`src/rtl/bcd_updown_counter.sv`:
```
// bcd_updown_counter: up/down modulo-MODULUS counter with load, enable,
// wrap/saturate limit handling, a terminal-count pulse, and a sequential
// double-dabble converter presenting the count as packed BCD digits.
module bcd_updown_counter #(
  parameter int unsigned WIDTH    = 8,
  parameter int unsigned MODULUS  = 200,
  parameter int unsigned DIGITS   = 3,
  parameter int unsigned SATURATE = 0
) (
  input  logic                  clk,
  input  logic                  reset,
  input  logic                  en,
  input  logic                  up,
  input  logic                  load,
  input  logic [WIDTH-1:0]      d,
  output logic [WIDTH-1:0]      q,
  output logic                  tc,
  output logic [4*DIGITS-1:0]   bcd,
  output logic                  bcd_valid,
  output logic                  busy
);

  localparam int unsigned BW = 4 * DIGITS;
  localparam int unsigned SW = BW + WIDTH;
  localparam int unsigned XW = WIDTH + 1;
  localparam int unsigned IW = $clog2(WIDTH + 1);

  localparam logic [WIDTH-1:0] MAX_Q    = WIDTH'(MODULUS - 1);
  localparam logic [XW-1:0]    MOD_X    = XW'(MODULUS);
  localparam logic [IW-1:0]    LAST_IT  = IW'(WIDTH - 1);

  typedef enum logic {IDLE = 1'b0, CONV = 1'b1} state_t;

  // Counter state
  logic [WIDTH-1:0] q_q, q_d;
  logic             tc_q, tc_d;

  // Converter state
  state_t           state_q, state_d;
  logic [WIDTH-1:0] snap_q, snap_d;
  logic [SW-1:0]    sh_q, sh_d;
  logic [IW-1:0]    iter_q, iter_d;
  logic [BW-1:0]    bcd_q, bcd_d;
  logic             bcd_valid_q, bcd_valid_d;
  logic [SW-1:0]    dabble_step;

  // Counter next state: load beats enable; limits either wrap or hold
  always_comb begin
    q_d  = q_q;
    tc_d = 1'b0;
    if (load) begin
      q_d = (XW'(d) >= MOD_X) ? MAX_Q : d;
    end else if (en) begin
      if (up) begin
        if (q_q == MAX_Q) begin
          tc_d = 1'b1;
          if (SATURATE == 0) q_d = '0;
        end else begin
          q_d = q_q + WIDTH'(1);
        end
      end else begin
        if (q_q == '0) begin
          tc_d = 1'b1;
          if (SATURATE == 0) q_d = MAX_Q;
        end else begin
          q_d = q_q - WIDTH'(1);
        end
      end
    end
  end

  // Counter registers
  always_ff @(posedge clk) begin
    if (reset) begin
      q_q  <= '0;
      tc_q <= 1'b0;
    end else begin
      q_q  <= q_d;
      tc_q <= tc_d;
    end
  end

  // One double-dabble iteration: add 3 to every BCD nibble >= 5, then shift
  always_comb begin
    logic [SW-1:0] adj;
    adj = sh_q;
    for (int k = 0; k < int'(DIGITS); k++) begin
      if (adj[WIDTH+4*k +: 4] >= 4'd5) begin
        adj[WIDTH+4*k +: 4] = adj[WIDTH+4*k +: 4] + 4'd3;
      end
    end
    dabble_step = adj << 1;
  end

  // Converter state register
  always_ff @(posedge clk) begin
    if (reset) begin
      state_q <= IDLE;
    end else begin
      state_q <= state_d;
    end
  end

  // Converter next state: start on a new count, finish after WIDTH iterations
  always_comb begin
    state_d = state_q;
    case (state_q)
      IDLE:    if (q_q != snap_q) state_d = CONV;
      CONV:    if (iter_q == LAST_IT) state_d = IDLE;
      default: state_d = IDLE;
    endcase
  end

  // Converter datapath: snapshot/preload in IDLE, iterate and publish in CONV
  always_comb begin
    snap_d      = snap_q;
    sh_d        = sh_q;
    iter_d      = iter_q;
    bcd_d       = bcd_q;
    bcd_valid_d = 1'b0;
    case (state_q)
      IDLE: begin
        if (q_q != snap_q) begin
          snap_d = q_q;
          sh_d   = SW'(q_q);
          iter_d = '0;
        end
      end
      CONV: begin
        sh_d   = dabble_step;
        iter_d = iter_q + IW'(1);
        if (iter_q == LAST_IT) begin
          bcd_d       = dabble_step[SW-1 -: BW];
          bcd_valid_d = 1'b1;
        end
      end
      default: ;
    endcase
  end

  // Converter datapath registers; reset aborts any conversion in flight
  always_ff @(posedge clk) begin
    if (reset) begin
      snap_q      <= '0;
      sh_q        <= '0;
      iter_q      <= '0;
      bcd_q       <= '0;
      bcd_valid_q <= 1'b0;
    end else begin
      snap_q      <= snap_d;
      sh_q        <= sh_d;
      iter_q      <= iter_d;
      bcd_q       <= bcd_d;
      bcd_valid_q <= bcd_valid_d;
    end
  end

  assign q         = q_q;
  assign tc        = tc_q;
  assign bcd       = bcd_q;
  assign bcd_valid = bcd_valid_q;
  assign busy      = (state_q == CONV);

endmodule

```
`config.mk`:
```
export PLATFORM = ihp-sg13g2
export DESIGN_NAME = bcd_updown_counter
export DESIGN_NICKNAME = d
export VERILOG_FILES = /design/src/rtl/bcd_updown_counter.sv
export SDC_FILE = /design/constraint.sdc
export NUM_CORES = 1
export LEC_CHECK = 0
export BUFFER_PORTS_ARGS = -buffer_cell sg13g2_buf_2
export CORE_MARGIN = 25
export CORE_UTILIZATION = 60
export CTS_BUF_LIST = sg13g2_buf_8
export DETAILED_ROUTE_END_ITERATION = 16
export GPL_ROUTABILITY_DRIVEN = 0
export PLACE_DENSITY = 0.83
export SYNTH_ARGS = -nofsm -noshare
export SYNTH_HDL_FRONTEND = slang
export SYNTH_SLANG_ARGS = --single-unit
```
`constraint.sdc`:
```
create_clock -name clk -period 3.16 [get_ports clk]
set_input_delay 0.79 -clock clk [delete_from_list [all_inputs] [get_ports clk]]
set_output_delay 0.79 -clock clk [all_outputs]
set_load 0.01 [all_outputs]
```
==> impl_table.tex <==
\begin{tabular}{lr}
\hline
Metric & Value \\
\hline
\multicolumn{2}{l}{\textbf{Routing}} \\
\quad Routed vias/inst & just under 6 \\
\quad Total wirelength of the detailed-routed design & between 10 and 15 mm \\
\quad Final ANT Viol Nets & 0 \\
\quad Number of DRC violations after detailed-routing iteration 0 & 215 \\
\quad Initial DRT Pass Iterations & 4 \\
\quad Wirelength per Cell & approximately 22 um \\
\quad Metal3 routed wirelength & $\sim$4.4 mm \\
\quad Metal2 routed wirelength after detailed routing & around 5.6 mm \\
\quad Total vias in the final route & 2807 \\
\quad DRC violations left & 0 \\
\quad Metal4 wirelength from detailed routing & 312 um \\
\multicolumn{2}{l}{\textbf{Worst setup path}} \\
\quad Library cell contributing the largest single delay on the critical path & nand4\_1 \\
\quad Kind of capture point of the worst setup path & register \\
\quad Crit path DAT & about 1700 ps \\
\quad Type of the worst setup path & reg -> reg \\
\quad Max FO, Critical Path & 8 \\
\quad Cell family contributing the most delay on the critical path & simple AND/OR/NAND/NOR gates \\
\quad Sequence of cells on the critical path & xnor2\_1 > nand4\_1 > nor2\_2 > buf\_1 > buf\_1 > nand2\_1 > a221oi\_1 \\
\quad Number of buffer and inverter instances along the worst setup path & 2 \\
\quad Data required, critical path & between 3000 and 4000 ps \\
\quad Startpoint type of the worst setup path & register \\
\quad Crit path top cell by count & buf\_1 \\
\quad Delay contributed by the slowest stage of the critical path & 280 ps \\
\multicolumn{2}{l}{\textbf{Place}} \\
\quad Detailed-placement wirelength estimate & 8.16 mm \\
\quad Count of port buffers added during placement & 35 \\
\multicolumn{2}{l}{\textbf{STA}} \\
\quad Total Negative Setup Slacks & 0 ps \\
\quad Pins over their fanout limit & 0 \\
\quad Final worst path period need & roughly 1600 ps \\
\quad Final hold viol count & 0 \\
\quad Unrepaired setup endpoints after global routing & false \\
\quad Fmax & just over 600 MHz \\
\quad Share of the clock period used by the worst path & around 52\% \\
\quad Worst-Margin Slew & between 300 and 400 ps \\
\quad Final Skew & 1.92 ps \\
\quad Final Max Tran Viols & 0 \\
\quad Setup violations, final & 0 \\
\quad Headroom to the max-slew limit & 86.7\% \\
\multicolumn{2}{l}{\textbf{Synth}} \\
\quad Largest cells by area after synthesis & dfrbpq\_1 46\%, nor2\_1 7.9\%, nor3\_1 4.7\%, a21oi\_1 3.8\%, o21ai\_1 3.8\% \\
\quad Yosys warns & 1 \\
\quad Instance count of the mapped netlist & 375 \\
\quad Fraction of synthesized cell area taken by the top area cell type & between 40\% and 50\% \\
\quad Biggest area consumer among synthesized cells & dfrbpq\_1 \\
\quad Synthesized area per cell & about 15 sq um \\
\quad Main synth FF type & dfrbpq\_1 \\
\quad Synth Cell Area & slightly below 6000 sq um \\
\quad Flip-flop and latch count after synthesis & 55 \\
\quad Number of library cell types mapped by synthesis & 35 \\
\quad Sequential area share after synthesis & roughly 46\% \\
\multicolumn{2}{l}{\textbf{Clocking}} \\
\quad Post-CTS Setup Bufs & 0 \\
\quad Quantity of hold-fixing buffers added after cts & 0 \\
\quad Clock tree from TritonCTS & done \\
\quad H-tree depth reported by CTS & 3 \\
\quad Worst-path clk slew & about 30 ps \\
\quad Clock insertion delay at the later pin of the skew report & about 170 ps \\
\quad CTS root buffer & buf\_8 \\
\quad CTS buffer count & 9 \\
\quad Total number of clock tree sinks & 55 \\
\quad Post-cts resize count & 0 \\
\quad Number of buffers on the longest clock path & 2 \\
\multicolumn{2}{l}{\textbf{Floorplan}} \\
\quad Die outline height & 148 um \\
\quad Number of top-level design ports & 36 \\
\quad Floorplan die width & between 100 and 150 um \\
\quad Tapcells & 0 \\
\quad Die Area & between 20000 and 25000 sq um \\
\quad Area of the core region & 9210 sq um \\
\quad Number of rows created at floorplan & 25 \\
\quad Starting Density & $\sim$63\% \\
\multicolumn{2}{l}{\textbf{Final layout}} \\
\quad Filler cell count & roughly 440 \\
\quad Leading cell types in the layout, fill and taps excluded & 63 x nor2\_1, 55 x dfrbpq\_1, 55 x tiehi \\
\quad Fraction of final layout cells with drive strength greater than 1 & $\sim$12\% \\
\quad Antenna cells & 0 \\
\quad NumNets Final & between 400 and 500 \\
\quad Register Area & approximately 2700 sq um \\
\quad Multi-input combinational cell area & approximately 2800 sq um \\
\quad Synth-to-layout area growth & 15.6\% \\
\quad Most common cell after layout, fill and taps aside & nor2\_1 \\
\multicolumn{2}{l}{\textbf{Power}} \\
\quad Sequential cell fraction of total power & 64.5\% \\
\quad IR Drop Worst-Case VDD & $\sim$5.6 mV \\
\quad Clk pwr share & 24.5\% \\
\quad Switching portion of total power & between 10\% and 20\% \\
\quad Final Total Pwr & 1.53 mW \\
\quad Switching pwr & about 0.27 mW \\
\quad Power per standard cell area & about 230 nW/um\^{}2 \\
\quad Part of the total power dissipated in combinational logic & a little over a tenth \\
\quad Leak & 189 nW \\
\quad Design internal power & 1.26 mW \\
\multicolumn{2}{l}{\textbf{Global route}} \\
\quad Number of global-route vias before repair & $\sim$3000 \\
\quad Remaining global-route overflow & 0 \\
\quad Number of antenna violations at the first check in global routing & 0 \\
\quad Gr usage total & around 6.8\% \\
\quad First-pass GRT wire length & about 17 mm \\
\quad Pin count of the biggest net entering global routing & 9 \\
\multicolumn{2}{l}{\textbf{Flow run}} \\
\quad \# Max-Cap Violations & 0 \\
\multicolumn{2}{l}{\textbf{Worst hold path}} \\
\quad Worst hold path class & reg -> reg \\
\multicolumn{2}{l}{\textbf{Outcome}} \\
\quad Result of the run & completed \\
\hline
\end{tabular}
==> worst register-to-register path, stage delays in order (launching register included) <==
cell	delay, ps
dfrbpq_1	250
xnor2_1	130
nand4_1	280
nor2_2	210
buf_1	190
buf_1	230
nand2_1	100
a221oi_1	120
==> metrics by stage <==
stage / cell area (sq um) / setup WS [ps] / hold slack [ps] / util [%] / cells
floorplan: 6190 / 1490 / 275 / - / 429
global placement: 6480 / 1530 / 286 / 70.4 / 473
detailed placement: 6480 / 1480 / 293 / 70.4 / 473
CTS: 6700 / 1530 / 301 / 72.7 / 483
global route: 6700 / 1330 / 315 / 72.7 / 483
finish: 6700 / 1520 / 297 / 72.7 / 483
==> layer usage <==
metal   part of all wire (%)  GRT usage (%)
Metal2                    54           17.6
Metal4                   3.0              0
Metal5                     0              0
Metal3                    43           10.4
==> registers in the layout, indices dropped and copies added, names as in the netlist <==
signal	cells
bcd_valid	1
iter_q	4
bcd	12
sh_q	20
tc	1
q	8
busy	1
snap_q	8
==> worst paths after layout <==
path | end | slack (ps) | depth (start not counted) | start
min reg2reg | iter_q[1] | 300 | 2 | iter_q[1]
max reg2reg | iter_q[2] | 1520 | 7 | q[4]
min | iter_q[1] | 300 | 2 | iter_q[1]
max | iter_q[2] | 1520 | 7 | q[4]
==> power groups by stage <==
stage,Clock [mW],Combinational (mW),Sequential (mW)
finish,0.374,0.168,0.987
global route,0.411,0.188,0.988
detailed placement,0,0.166,0.996
global placement,0,0.162,0.995
floorplan,0,0.132,0.994
CTS,0.383,0.167,0.987
==> synth_stat cells (2+ instances only) <==
cell	n
nor2_1	63
dfrbpq_1	55
nor3_1	30
nand2_1	27
a21oi_1	24
o21ai_1	24
buf_1	16
inv_1	13
a22oi_1	12
nand3_1	12
xnor2_1	12
and2_1	11
or2_1	11
nor2b_1	10
mux2_1	9
a21o_1	7
mux2_2	7
nor4_1	5
buf_8	4
nand2b_1	3
nand4_1	3
a221oi_1	2
buf_2	2
buf_4	2
==> final cells by class <==
cell class,instances,share of cell area [%]
clock buffers,9,3.17
multi-input cells,281,41.1
repair buffers,69,8.43
inverters,13,1.06
flip-flops and latches,55,40.2
tie cells,55,5.96
clock inverters,1,0.0813
==> logic make-up after synthesis <==
kind of cell / count (synthesis) / share of synthesized area [%]
simple gates: 181 / 26.3
other cells: 1 / 0.125
flops: 55 / 46.5
compound gates: 70 / 12.0
mux: 17 / 5.89
buf+inv: 38 / 5.92
xor+xnor: 13 / 3.26
(Power assumes the default switching activity.)
